[src/rtl/alu_issue_stage_pkg.sv]
// ============================================================================
// alu_issue_stage_pkg : shared ALU op codes, control classes, funct fields,
// FSM encoding and the stored entry type.     rev 1.0
// ============================================================================
`default_nettype none

package alu_issue_stage_pkg;

   localparam logic [3:0] C_OP_AND = 4'b0000;
   localparam logic [3:0] C_OP_OR  = 4'b0001;
   localparam logic [3:0] C_OP_ADD = 4'b0010;
   localparam logic [3:0] C_OP_SUB = 4'b0110;
   localparam logic [3:0] C_OP_SLT = 4'b0111;
   localparam logic [3:0] C_OP_NOR = 4'b1100;

   localparam logic [1:0] C_ALUOP_ADD   = 2'b00;
   localparam logic [1:0] C_ALUOP_SUB   = 2'b01;
   localparam logic [1:0] C_ALUOP_RTYPE = 2'b10;
   localparam logic [1:0] C_ALUOP_OR    = 2'b11;

   localparam logic [5:0] C_FUNCT_ADD = 6'b100000;
   localparam logic [5:0] C_FUNCT_SUB = 6'b100010;
   localparam logic [5:0] C_FUNCT_AND = 6'b100100;
   localparam logic [5:0] C_FUNCT_OR  = 6'b100101;
   localparam logic [5:0] C_FUNCT_SLT = 6'b101010;
   localparam logic [5:0] C_FUNCT_NOR = 6'b100111;

   typedef enum logic [1:0] {
      ST_EMPTY = 2'd0,
      ST_ONE   = 2'd1,
      ST_TWO   = 2'd2
   } state_e;

   typedef struct packed {
      logic [31:0] a;
      logic [31:0] b;
      logic [3:0]  operation;
      logic        illegal;
   } entry_t;

   localparam entry_t C_ENTRY_ZERO = '{a: 32'd0, b: 32'd0, operation: 4'd0, illegal: 1'b0};

endpackage

`default_nettype wire

[src/rtl/alu_issue_stage_decode.sv]
// ============================================================================
// alu_control_decode : combinational ALU control, maps aluop/funct to a
// 4-bit operation and flags undecodable R-type funct values.     rev 1.0
// ============================================================================
`default_nettype none

module alu_control_decode
   import alu_issue_stage_pkg::*;
(
   input  logic [1:0] aluop,
   input  logic [5:0] funct,
   output logic [3:0] operation,
   output logic       illegal
);

   always_comb begin
      operation = C_OP_AND;
      illegal   = 1'b0;
      case (aluop)
         C_ALUOP_ADD: operation = C_OP_ADD;
         C_ALUOP_SUB: operation = C_OP_SUB;
         C_ALUOP_OR:  operation = C_OP_OR;
         default: begin
            case (funct)
               C_FUNCT_ADD: operation = C_OP_ADD;
               C_FUNCT_SUB: operation = C_OP_SUB;
               C_FUNCT_AND: operation = C_OP_AND;
               C_FUNCT_OR:  operation = C_OP_OR;
               C_FUNCT_SLT: operation = C_OP_SLT;
               C_FUNCT_NOR: operation = C_OP_NOR;
               // unknown funct still issues, tagged so EX can trap it
               default:     illegal   = 1'b1;
            endcase
         end
      endcase
   end

endmodule

`default_nettype wire

[src/rtl/alu_issue_stage.sv]
// ============================================================================
// alu_issue_stage : decodes ALU control and buffers requests in a two-entry
// (main + skid) registered handshake stage.     rev 1.0
// ============================================================================
`default_nettype none

module alu_issue_stage
   import alu_issue_stage_pkg::*;
(
   input  logic        clk,
   input  logic        rst,
   input  logic        in_valid,
   output logic        in_ready,
   input  logic [31:0] in_a,
   input  logic [31:0] in_b,
   input  logic [1:0]  in_aluop,
   input  logic [5:0]  in_funct,
   output logic        out_valid,
   input  logic        out_ready,
   output logic [31:0] out_a,
   output logic [31:0] out_b,
   output logic [3:0]  out_operation,
   output logic        out_illegal,
   output logic [15:0] issue_count
);

   logic [3:0]  dec_operation;
   logic        dec_illegal;
   entry_t      new_entry;

   state_e      state_q,     state_d;
   entry_t      main_q,      main_d;
   entry_t      skid_q,      skid_d;
   logic        in_ready_q,  in_ready_d;
   logic        out_valid_q, out_valid_d;
   logic [15:0] count_q,     count_d;

   logic        in_fire;
   logic        out_fire;

   alu_control_decode u_decode (
      .aluop     (in_aluop),
      .funct     (in_funct),
      .operation (dec_operation),
      .illegal   (dec_illegal)
   );

   always_comb begin
      new_entry.a         = in_a;
      new_entry.b         = in_b;
      new_entry.operation = dec_operation;
      new_entry.illegal   = dec_illegal;
   end

   // handshakes use only registered flags on this side
   assign in_fire  = in_valid  & in_ready_q;
   assign out_fire = out_valid_q & out_ready;

   always_comb begin
      state_d = state_q;
      main_d  = main_q;
      skid_d  = skid_q;
      case (state_q)
         ST_EMPTY: begin
            if (in_fire) begin
               main_d  = new_entry;
               state_d = ST_ONE;
            end
         end
         ST_ONE: begin
            if (in_fire && out_fire) begin
               main_d = new_entry;
            end else if (in_fire) begin
               skid_d  = new_entry;
               state_d = ST_TWO;
            end else if (out_fire) begin
               state_d = ST_EMPTY;
            end
         end
         ST_TWO: begin
            if (out_fire) begin
               main_d  = skid_q;
               state_d = ST_ONE;
            end
         end
         default: state_d = ST_EMPTY;
      endcase
      in_ready_d  = (state_d != ST_TWO);
      out_valid_d = (state_d != ST_EMPTY);
      count_d     = count_q + {15'd0, out_fire};
   end

   always_ff @(posedge clk or posedge rst) begin
      if (rst) begin
         state_q     <= ST_EMPTY;
         main_q      <= C_ENTRY_ZERO;
         skid_q      <= C_ENTRY_ZERO;
         in_ready_q  <= 1'b1;
         out_valid_q <= 1'b0;
         count_q     <= 16'd0;
      end else begin
         state_q     <= state_d;
         main_q      <= main_d;
         skid_q      <= skid_d;
         in_ready_q  <= in_ready_d;
         out_valid_q <= out_valid_d;
         count_q     <= count_d;
      end
   end

   assign in_ready      = in_ready_q;
   assign out_valid     = out_valid_q;
   assign out_a         = main_q.a;
   assign out_b         = main_q.b;
   assign out_operation = main_q.operation;
   assign out_illegal   = main_q.illegal;
   assign issue_count   = count_q;

endmodule

`default_nettype wire

[config.mk]
export PLATFORM = ihp-sg13g2
export DESIGN_NAME = alu_issue_stage
export DESIGN_NICKNAME = d
export VERILOG_FILES = /design/src/rtl/alu_issue_stage_pkg.sv /design/src/rtl/alu_issue_stage_decode.sv /design/src/rtl/alu_issue_stage.sv
export SDC_FILE = /design/constraint.sdc
export NUM_CORES = 1
export LEC_CHECK = 0
export BUFFER_PORTS_ARGS = -buffer_cell sg13g2_buf_2
export CORE_MARGIN = 20
export CORE_UTILIZATION = 50
export CTS_BUF_LIST = sg13g2_buf_4 sg13g2_buf_8 sg13g2_buf_16
export DETAILED_ROUTE_END_ITERATION = 8
export PLACE_DENSITY = 0.76
export SLEW_MARGIN = 15
export SYNTH_ARGS = -nofsm -noshare
export SYNTH_HDL_FRONTEND = slang
export SYNTH_SLANG_ARGS = --single-unit
[constraint.sdc]
create_clock -name clk -period 4.2 [get_ports clk]
set_clock_uncertainty 0.1 [all_clocks]
set_input_delay 0.63 -clock clk [delete_from_list [all_inputs] [get_ports clk]]
set_output_delay 0.63 -clock clk [all_outputs]
set_load 0.05 [all_outputs]
==> results of run 1 <==
==> cells in the mapped netlist, drive strengths merged (5+ instances only) <==
| master | count | area share |
|---|---|---|
| mux2 | 197 | 0.28 |
| dfrbpq | 158 | 0.60 |
| buf | 28 | 0.038 |
| nand2 | 14 | 0.0082 |
| xnor2 | 13 | 0.015 |
| inv | 11 | 0.0047 |
| nand4 | 7 | 0.0059 |
| nor2 | 7 | 0.0040 |
| nand3 | 6 | 0.0042 |
| nor3 | 6 | 0.0048 |
| nor4 | 6 | 0.0051 |
| o21ai | 5 | 0.0035 |
==> flip-flops by register name, indices dropped and copies added (netlist names) <==
signal,flops
skid_q,69
out_a,32
out_b,32
issue_count,16
out_operation,4
state_q,2
in_ready,1
out_illegal,1
out_valid,1
==> critical path, stage by stage <==
cell and delay, ps:
buf_2 60, nor2b_2 150, nand3_1 290, nand2_2 200
buf_1 240, buf_1 250, buf_1 270, mux2_1 220
==> layer usage <==
layer,track usage,part of all wire,vias up
Metal3,0.133,0.48,23
Metal4,0,0.0031,0
Metal2,0.180,0.52,1980
Metal1,-,-,2360
Metal5,0,0,-
==> area by class of cell <==
type / instances / share of cell area
clock buffers: 49 / 0.0955
inverters: 11 / 0.00380
clock inverters: 2 / 0.000691
repair buffers: 218 / 0.119
multi-input cells: 292 / 0.289
flip-flops and latches: 158 / 0.491
==> cell families after synthesis <==
group / count (synthesis) / synth area share
AND/OR/NAND/NOR: 62 / 0.0446
XOR/XNOR: 16 / 0.0181
buffers and inverters: 39 / 0.0424
AO/OA/AOI/OAI: 17 / 0.0138
multiplexers: 197 / 0.278
flip-flops: 158 / 0.603
==> path summary, 6_finish.rpt <==
path / end / slack [ps] / cells after the start
setup / recovery: out_b[29]$_DFFE_PP0P_ / 2030 / 8
hold / removal: issue_count[15]$_DFF_PP0_ / 190 / 1
setup reg to reg: out_b[29]$_DFFE_PP0P_ / 2130 / 7
hold reg to reg: issue_count[15]$_DFF_PP0_ / 190 / 1
max in group asynchronous: skid_q[42]$_DFFE_PP0P_ / 2520 / 6
min in group asynchronous: skid_q[44]$_DFFE_PP0P_ / 510 / 2
==> metrics by stage <==
stage	setup WS [ps]	cells	hold WS (ps)	power, mW	instance area [um^2]
after CTS	2000	730	190	6.99	15700
final	2030	730	187	6.93	15700
after detailed placement	1620	679	182	5.34	14200
after global placement	1720	679	171	5.29	14200
after global routing	1870	730	203	7.20	15700
after floorplan	573	489	163	4.94	12800
==> power groups by stage <==
stage / sequential (mW) / combinational [mW] / clock [mW]
after CTS: 3.27 / 2.07 / 1.64
after global placement: 3.26 / 2.03 / 0
after floorplan: 3.80 / 1.13 / 0
after detailed placement: 3.28 / 2.06 / 0
after global routing: 3.32 / 2.18 / 1.71
final: 3.26 / 2.05 / 1.62
==> impl_results.md, run 1 <==
- Critical path fanouts, max: 8
- Ys Warns: 1
- Primary FF master, synth: dfrbpq_1
- Mapped Nets: 565
- HP Class: reg2reg
- Final ANT Viol Nets: 0
- Gr usage total: 0.0770
- Final Core Density: 0.636
- Min-delay src: issue_count[15]$_DFF_PP0_
- Total routed wirelength: 23,200 um
- Initial core utilization: 0.518
- Mapped cell area: 12,800 um^2
- Slew headroom: 0.783
- Final Hold Vio Count: 0
- Die height: 200 um
- Clock-pin transition on the worst setup and hold timing paths: 20 ps
- Outcome: complete, but fails checks
- Final setup viols: 0
- Switching share of power: 0.267
- N_diodes: 0
- CTS tree: built
- 1st-iter DRT viols: 106
- Multi-input gate area: 4560 um^2
- Crit start category: primary input
- CTS Buf Count: 49
- Final HPWL DP: 17,900 um
- Reg-to-Reg Start: out_valid$_DFF_PP0_
- Pwr Density: 440 nW/um^2
- Final Max Tran Viols: 0
- WP data required: 4340 ps
- Reg power frac: 0.471
- Clock root cell: buf_8
- Most frequent cells in the layout: 197 x mux2_1, 162 x buf_2, 158 x dfrbpq_1
- GR Overflow Total: 0
- Comb pwr share: 0.295
- Vias in the first global route: 5,029
- Max-fanout violation count: 1
- Width of the die: 200 um
- Metal4 routed WL: 71 um
- WL Metal3: 11,100 um
- Cell row count: 41
- I/O pin count: 163
- Switching power: 1.85 mW
- Commonest non-fill, non-tap cell in the layout: mux2_1
- PortBufs: 162
- Nature of the critical path endpoint: flip-flop
- Violated checks: fanout limit
- #FFs+latches synth: 158
- Fmax: 0.460 GHz
- Post-cts gate resize count: 0
- Largest net degree at the start of global routing: 17
- DR vias/cell: 5.98
- Wirelength per Cell: 31.8 um
- Hold-fix buffers at CTS: 0
- Max-cap viol count: 0
- Power Internal: 5.08 mW
- CP Class: in2reg
- Worst VDD drop: 3.78 mV
- Min cycle time layout: 2170 ps
- Synth-to-layout area growth: 22.6%
- Bufs on Longest Clock Path: 3
- Seq/Total Area, Yosys: 0.603
- Initial antenna violation count: 0
- RD Place Congestion: 0.576
- Routed vias: 4,363
- Synth cell types: 30
- Clock power share: 0.234
- Critical path origin: in_valid
- Post-route DRC: 0
- Setup TNS: 0 ps
- Layout cell share with drive strength beyond 1: 0.293
- DIE AREA: 40,100 um^2
- Reg area: 7740 um^2
- DRT Metal2 WL: 12,000 um
- Synth Instances: 489
- Core Area: 24,800 um^2
- Global-route wire length before repair: 34,800 um
- # Taps: 0
- Final Cycle Share: 0.517
- Number of fill cells: 1,149
- H-Tree Depth: 5
- CTS Sinks: 158
- Post-layout nets: 806
- RSZ-0062 raised after global routing: false
- TritonRoute pass-1 iters: 4
- Leak: 695 nW
- # Post-CTS Setup Buffers: 0
- Worst-Margin Slew: 545 ps
- Data arrival, critical path: 2320 ps
- Skew-Pair Late Insertion Delay: 370 ps
- Avg Cell Area, Syn: 26.3 um^2
No activity file was read; power rests on OpenSTA's default activity.
==> run 2, diff against run 1 <==
--- a/config.mk
+++ b/config.mk
@@ -5,12 +5,13 @@
 export SDC_FILE = /design/constraint.sdc
 export NUM_CORES = 1
 export LEC_CHECK = 0
+export ABC_AREA = 1
 export BUFFER_PORTS_ARGS = -buffer_cell sg13g2_buf_2
 export CORE_MARGIN = 20
-export CORE_UTILIZATION = 50
+export CORE_UTILIZATION = 49
 export CTS_BUF_LIST = sg13g2_buf_4 sg13g2_buf_8 sg13g2_buf_16
 export DETAILED_ROUTE_END_ITERATION = 8
-export PLACE_DENSITY = 0.76
+export PLACE_DENSITY = 0.78
 export SLEW_MARGIN = 15
 export SYNTH_ARGS = -nofsm -noshare
 export SYNTH_HDL_FRONTEND = slang
==> constraint.sdc (replaced) <==
create_clock -name clk -period 1.9 [get_ports clk]
set_clock_uncertainty 0.1 [all_clocks]
set_input_delay 0.285 -clock clk [delete_from_list [all_inputs] [get_ports clk]]
set_output_delay 0.285 -clock clk [all_outputs]
set_load 0.05 [all_outputs]
==> impl_results.md, run 2 <==
- I/O pin count: 163 (unchanged)
- Avg Cell Area, Syn: 16.5 um^2 (was 26.3 um^2)
- CTS tree: built (unchanged)
- Slew headroom: 0.906 (was 0.783)
- Final HPWL DP: 18,700 um (was 17,900 um)
- Post-route DRC: 0 (unchanged)
- WP data required: 2050 ps (was 4340 ps)
- Final Hold Vio Count: 0 (unchanged)
- Primary FF master, synth: dfrbpq_1 (unchanged)
- Crit start category: flip-flop (was primary input)
- Min cycle time layout: 1750 ps
- Max-fanout violation count: 1 (unchanged)
- Nature of the critical path endpoint: flip-flop (unchanged)
- Die height: 200 um (about the same)
- Metal4 routed WL: 275 um (was 71 um)
- Largest net degree at the start of global routing: 17 (unchanged)
- Pwr Density: 866 nW/um^2 (was 440 nW/um^2)
- Critical path fanouts, max: 5 (was 8)
- Width of the die: 200 um (about the same)
- Routed vias: 5,880 (was 4,363)
- Worst hold slack: 18.0 ps (was 187 ps)
- Final worst slack: 149 ps (was 2030 ps)
- Setup TNS: 0 ps (unchanged)
- Seq/Total Area, Yosys: 0.616 (was 0.603)
- Total routed wirelength: 25,100 um (was 23,200 um)
- Largest register by flop count: skid_q (unchanged)
- Post-layout nets: 1,136 (was 806)
- Leak: 642 nW (was 695 nW)
- Vias in the first global route: 6,001 (was 5,029)
- Final Max Tran Viols: 0 (unchanged)
- Skew-Pair Late Insertion Delay: 360 ps (was 370 ps)
- PortBufs: 162 (unchanged)
- Clock root cell: buf_8 (unchanged)
- Post-synth top area cell: dfrbpq_1 (unchanged)
- Initial antenna violation count: 0 (unchanged)
- Flip-flop count of the largest register after layout: 69 (unchanged)
- #FFs+latches synth: 158 (unchanged)
- Mapped Nets: 839 (was 565)
- N_diodes: 0 (unchanged)
- Core Area: 24,800 um^2 (unchanged)
- DR vias/cell: 5.55 (was 5.98)
- Ys Warns: 1 (unchanged)
- Final ANT Viol Nets: 0 (unchanged)
- CTS Buf Count: 49 (unchanged)
- Bufs on Longest Clock Path: 3 (unchanged)
- Cell Count, Final, Fillers Out: 1,060 (was 730)
- Worst-Margin Slew: 237 ps (was 545 ps)
- Synth cell types: 18 (was 30)
- Fmax: 0.571 GHz
- Worst slack, placed: 55.6 ps (was 1620 ps)
- CP Class: reg2reg (was in2reg)
- # Taps: 0 (unchanged)
- Clock-pin transition on the worst setup and hold timing paths: 20 ps (about the same)
- TritonRoute pass-1 iters: 6 (was 4)
- Most numerous cell in the Yosys netlist: dfrbpq_1 (was mux2_1)
- Layout cell share with drive strength beyond 1: 0.213 (was 0.293)
- Worst VDD drop: 11.8 mV (was 3.78 mV)
- Final Cycle Share: 0.922
- Placed Instances: 980 (was 679)
- Most frequent cells in the layout: 168 x buf_2, 158 x dfrbpq_1, 137 x a21oi_1 (was 197 x mux2_1, 162 x buf_2, 158 x dfrbpq_1)
- Initial core utilization: 0.507 (was 0.518)
- Gr usage total: 0.0831 (was 0.0770)
- Max-cap viol count: 0 (unchanged)
- Synth Instances: 763 (was 489)
- Data arrival, critical path: 1900 ps (was 2320 ps)
- RD Place Congestion: 0.532 (was 0.576)
- DIE AREA: 40,000 um^2 (was 40,100 um^2)
- Area contributors post-synth: dfrbpq_1 62%, a21oi_1 9.9%, nor2_1 7.9%, o21ai_1 5.2%, nand2_1 4.7% (was dfrbpq_1 60%, mux2_1 28%, buf_16 1.8%, xnor2_1 1.5%, buf_4 1.0%)
- Final Core Density: 0.665 (was 0.636)
- H-Tree Depth: 5 (unchanged)
- Commonest non-fill, non-tap cell in the layout: buf_2 (was mux2_1)
- Violated checks: fanout limit (unchanged)
- 1st-iter DRT viols: 309 (was 106)
- Synth top area share: 0.616 (was 0.603)
- Mapped cell area: 12,600 um^2 (was 12,800 um^2)
- CTS Sinks: 158 (unchanged)
- GR Overflow Total: 0 (unchanged)
- Wirelength per Cell: 23.7 um (was 31.8 um)
- Final setup viols: 0 (unchanged)
- Synth-to-layout area growth: 31.1% (was 22.6%)
- Post-synth top cells: 158 x dfrbpq_1, 137 x a21oi_1, 136 x nor2_1, 88 x inv_1, 82 x nand2_1 (was 197 x mux2_1, 158 x dfrbpq_1, 13 x nand2_1, 13 x xnor2_1, 11 x inv_1)
- Global-route wire length before repair: 38,600 um (was 34,800 um)
- Cell row count: 41 (unchanged)
- DRT Metal2 WL: 13,600 um (was 12,000 um)
- HP Class: in2reg (was reg2reg)
- WL Metal3: 11,300 um (was 11,100 um)
- Outcome: complete, but fails checks (unchanged)
==> run 2: cell types whose count changed in the layout (fill, tap and decap cells not counted), moves of 7 or more <==
cell / change
inv_1: +76
o21ai_1: +67
a21oi_1: +133
nor2_1: +129
mux2_1: -195
buf_1: +35
xnor2_1: -7
nand2_1: +69
dlygate4sd3_1: +27
==> run 2: logic make-up after synthesis <==
family                    count (synthesis)  share of synthesized area
and+or+nand+nor                         245                      0.148
AOI/OAI and AO/OA                       214                      0.156
DFF                                     158                      0.616
buffers and inverters                   133                     0.0641
xor gates and xnor gates                 11                     0.0127
muxes                                     2                    0.00289
==> run 2: critical path, cell delays in order, from the launching register on <==
cell and delay [ps]:
dfrbpq_1 210, nand3_1 170, nor3_2 120, nand4_1 170
nor3_2 180, nand4_1 260, nor3_2 210, nand3_1 130
nand2_1 60, nand2_1 40
==> run 2: final cells by class <==
class | count | area (um^2)
Sequential cell | 158 | 7740
Inverter | 88 | 484
Clock buffer | 49 | 1500
Timing Repair Buffer | 291 | 2710
Fill cell | 1204 | 8310
Clock inverter | 2 | 10.9
Multi-Input combinational cell | 472 | 4020
==> run 2: through the flow <==
stage | power [mW] | cell area (um^2)
6_report | 14.3 | 16500
4_1_cts | 14.3 | 16400
2_1_floorplan | 9.36 | 12600
5_1_grt | 14.9 | 16500
3_3_place_gp | 10.5 | 14500
3_5_place_dp | 10.6 | 14500
==> run 2: worst paths after layout <==
check	startpoint	to	slack, ps	depth (start not counted)
max	out_valid$_DFF_PP0_	issue_count[15]$_DFF_PP0_	150	9
min	in_a[13]	skid_q[50]$_DFFE_PP0P_	20	3
max reg2reg	out_valid$_DFF_PP0_	issue_count[15]$_DFF_PP0_	150	9
min reg2reg	issue_count[11]$_DFF_PP0_	issue_count[11]$_DFF_PP0_	190	1
max in group asynchronous	rst	skid_q[6]$_DFFE_PP0P_	1050	5
min in group asynchronous	rst	out_a[31]$_DFFE_PP0P_	220	3
==> run 2: where the power goes <==
part / internal, mW / switching, mW
Clock: 2.50 / 1.08
Combinational: 1.16 / 2.67
Sequential: 6.41 / 0.430
Total: 10.1 / 4.18
==> run 2: routing by layer <==
layer	track usage	vias up	share of wire
Metal5	0	-	0
Metal4	0	0	0.011
Metal3	0.136	63	0.45
Metal2	0.204	2636	0.54
Metal1	-	3181	-
==> run 2: timing repair <==
action,4_1_cts,5_1_grt
endpoints found under the setup margin,0,2
gates resized for setup,0,0
setup buffers,0,2
hold endpoints to repair,27,0
hold buffers,27,0
==> run 3, diff against run 2 <==
--- a/config.mk
+++ b/config.mk
@@ -7,7 +7,7 @@
 export LEC_CHECK = 0
 export ABC_AREA = 1
 export BUFFER_PORTS_ARGS = -buffer_cell sg13g2_buf_2
-export CORE_MARGIN = 20
+export CORE_MARGIN = 25
 export CORE_UTILIZATION = 49
 export CTS_BUF_LIST = sg13g2_buf_4 sg13g2_buf_8 sg13g2_buf_16
 export DETAILED_ROUTE_END_ITERATION = 8
==> impl_results.md, run 3 (synthesis gave the netlist of run 2 again) <==
- Layout cell share with drive strength beyond 1: 0.209 (was 0.213)
- Max-fanout violation count: 1 (unchanged)
- Grt peak-use layer: Metal2 (unchanged)
- Synth-to-layout area growth: 32.7% (was 31.1%)
- Initial antenna violation count: 0 (unchanged)
- Final Cycle Share: 0.883 (was 0.922)
- Bufs on Longest Clock Path: 3 (unchanged)
- Final Core Density: 0.675 (was 0.665)
- Largest register by flop count: skid_q (unchanged)
- Final Max Tran Viols: 0 (unchanged)
- DIE AREA: 44,100 um^2 (was 40,000 um^2)
- Gr usage total: 0.0791 (was 0.0831)
- Worst VDD drop: 10.9 mV (was 11.8 mV)
- # Taps: 0 (unchanged)
- Nature of the critical path endpoint: flip-flop (unchanged)
- GR Overflow Total: 0 (unchanged)
- I/O pin count: 163 (unchanged)
- Flip-flop count of the largest register after layout: 69 (unchanged)
- Leak: 636 nW (was 642 nW)
- Core Area: 24,700 um^2 (was 24,800 um^2)
- Final setup viols: 0 (unchanged)
- Commonest non-fill, non-tap cell in the layout: buf_2 (unchanged)
- Cell row count: 41 (unchanged)
- Slew headroom: 0.850 (was 0.906)
- Post-route DRC: 0 (unchanged)
- Final ANT Viol Nets: 0 (unchanged)
- Cell Area, Placed: 14,500 um^2 (about the same)
- Total routed wirelength: 26,400 um (was 25,100 um)
- Outcome: complete, but fails checks (unchanged)
- Width of the die: 210 um (was 200 um)
- Vias in the first global route: 6,157 (was 6,001)
- RD Place Congestion: 0.546 (was 0.532)
- Largest net degree at the start of global routing: 17 (unchanged)
- Post-layout nets: 1,152 (was 1,136)
- Clock root cell: buf_8 (unchanged)
- Skew-Pair Late Insertion Delay: 370 ps (was 360 ps)
- CTS Sinks: 158 (unchanged)
- Setup TNS: 0 ps (unchanged)
- Global-route wire length before repair: 40,800 um (was 38,600 um)
- Violated checks: fanout limit (unchanged)
- Max-cap viol count: 0 (unchanged)
- Fmax: 0.596 GHz (was 0.571 GHz)
- Clock-pin transition on the worst setup and hold timing paths: 20 ps (about the same)
- Critical path fanouts, max: 5 (unchanged)
- CTS Buf Count: 49 (unchanged)
- Pwr Density: 856 nW/um^2 (was 866 nW/um^2)
- Die height: 210 um (was 200 um)
- CTS tree: built (unchanged)
- Min cycle time layout: 1680 ps (was 1750 ps)
- Wirelength per Cell: 24.6 um (was 23.7 um)
- Final HPWL DP: 20,000 um (was 18,700 um)
- H-Tree Depth: 5 (unchanged)
- PortBufs: 162 (unchanged)
- Worst-Margin Slew: 375 ps (was 237 ps)
- RSZ-0062 raised after global routing: false
- HP Class: in2reg (unchanged)
- Routing usage on Metal2: 0.198 (was 0.204)
- Final instance area: 16,700 um^2 (was 16,500 um^2)
- TritonRoute pass-1 iters: 4 (was 6)
- Crit start category: flip-flop (unchanged)
- Post-cts gate resize count: 0 (unchanged)
- Metal3 Usage GRT: 0.126 (was 0.136)
- Final Hold Vio Count: 0 (unchanged)
- 1st-iter DRT viols: 219 (was 309)
- Metal4 Use GR: 0.000684 (was 0)
- Initial core utilization: 0.509 (was 0.507)
- N_diodes: 0 (unchanged)
- CP Class: reg2reg (unchanged)
- Most frequent cells in the layout: 170 x buf_2, 158 x dfrbpq_1, 137 x a21oi_1 (was 168 x buf_2, 158 x dfrbpq_1, 137 x a21oi_1)
- WP data required: 2050 ps (about the same)
- Data arrival, critical path: 1830 ps (was 1900 ps)
- Routed vias: 5,938 (was 5,880)
- DR vias/cell: 5.52 (was 5.55)
run 3: cell count changes in the layout (fill, tap and decap cells not counted), sizes merged:
cell and change:
buf +4, dlygate4sd3 +12
run 3: layout make-up:
cell class	count	area (um^2)
Timing Repair Buffer	307	2910
Clock buffer	49	1500
Inverter	88	484
Sequential cell	158	7740
Multi-Input combinational cell	472	4020
Clock inverter	2	10.9
Fill cell	1160	8030
run 3: per-layer routing:
| metal | wire length, um | part of all wire |
|---|---|---|
| Metal2 | 14500 | 0.55 |
| Metal4 | 365 | 0.014 |
| Metal3 | 11600 | 0.44 |
| Metal5 | 0 | 0 |
run 3: worst max-delay path: stages (launching register included):
cell,delay (ps)
dfrbpq_1,200
nand3_1,210
nor3_2,120
nand4_1,160
nor3_2,110
nand4_1,230
nor3_2,200
nand3_1,130
nand2_1,60
nand2_1,40
run 3: repair_timing:
item,in CTS,in global routing
setup buffers,0,0
setup endpoints to repair,0,0
hold endpoints to repair,39,0
hold buffers,39,0
run 3: final timing paths:
path / cells past startpoint / end / slack (ps) / start
hold / removal: 3 / skid_q[39]$_DFFE_PP0P_ / 20 / in_a[2]
hold reg to reg: 2 / skid_q[16]$_DFFE_PP0P_ / 190 / skid_q[16]$_DFFE_PP0P_
max in group asynchronous: 5 / skid_q[18]$_DFFE_PP0P_ / 1070 / rst
setup reg to reg: 9 / issue_count[15]$_DFF_PP0_ / 220 / issue_count[0]$_DFF_PP0_
setup / recovery: 9 / issue_count[15]$_DFF_PP0_ / 220 / issue_count[0]$_DFF_PP0_
min in group asynchronous: 3 / out_operation[0]$_DFFE_PP0P_ / 180 / rst
run 3: power by group:
part           switching, mW  total [mW]  internal (mW)
registers              0.424        6.84           6.41
clock network           1.08        3.58           2.50
logic                   2.69        3.86           1.17
run 3: through the flow:
stage	hold WS [ps]	total power, mW	worst slack (ps)	instances
after floorplan	169	9.36	77.7	763
after global placement	177	10.5	98.6	986
after detailed placement	180	10.7	66.7	986
after CTS	0.753	14.3	200	1076
after global routing	2.77	14.9	34.5	1076
final	16.8	14.3	222	1076
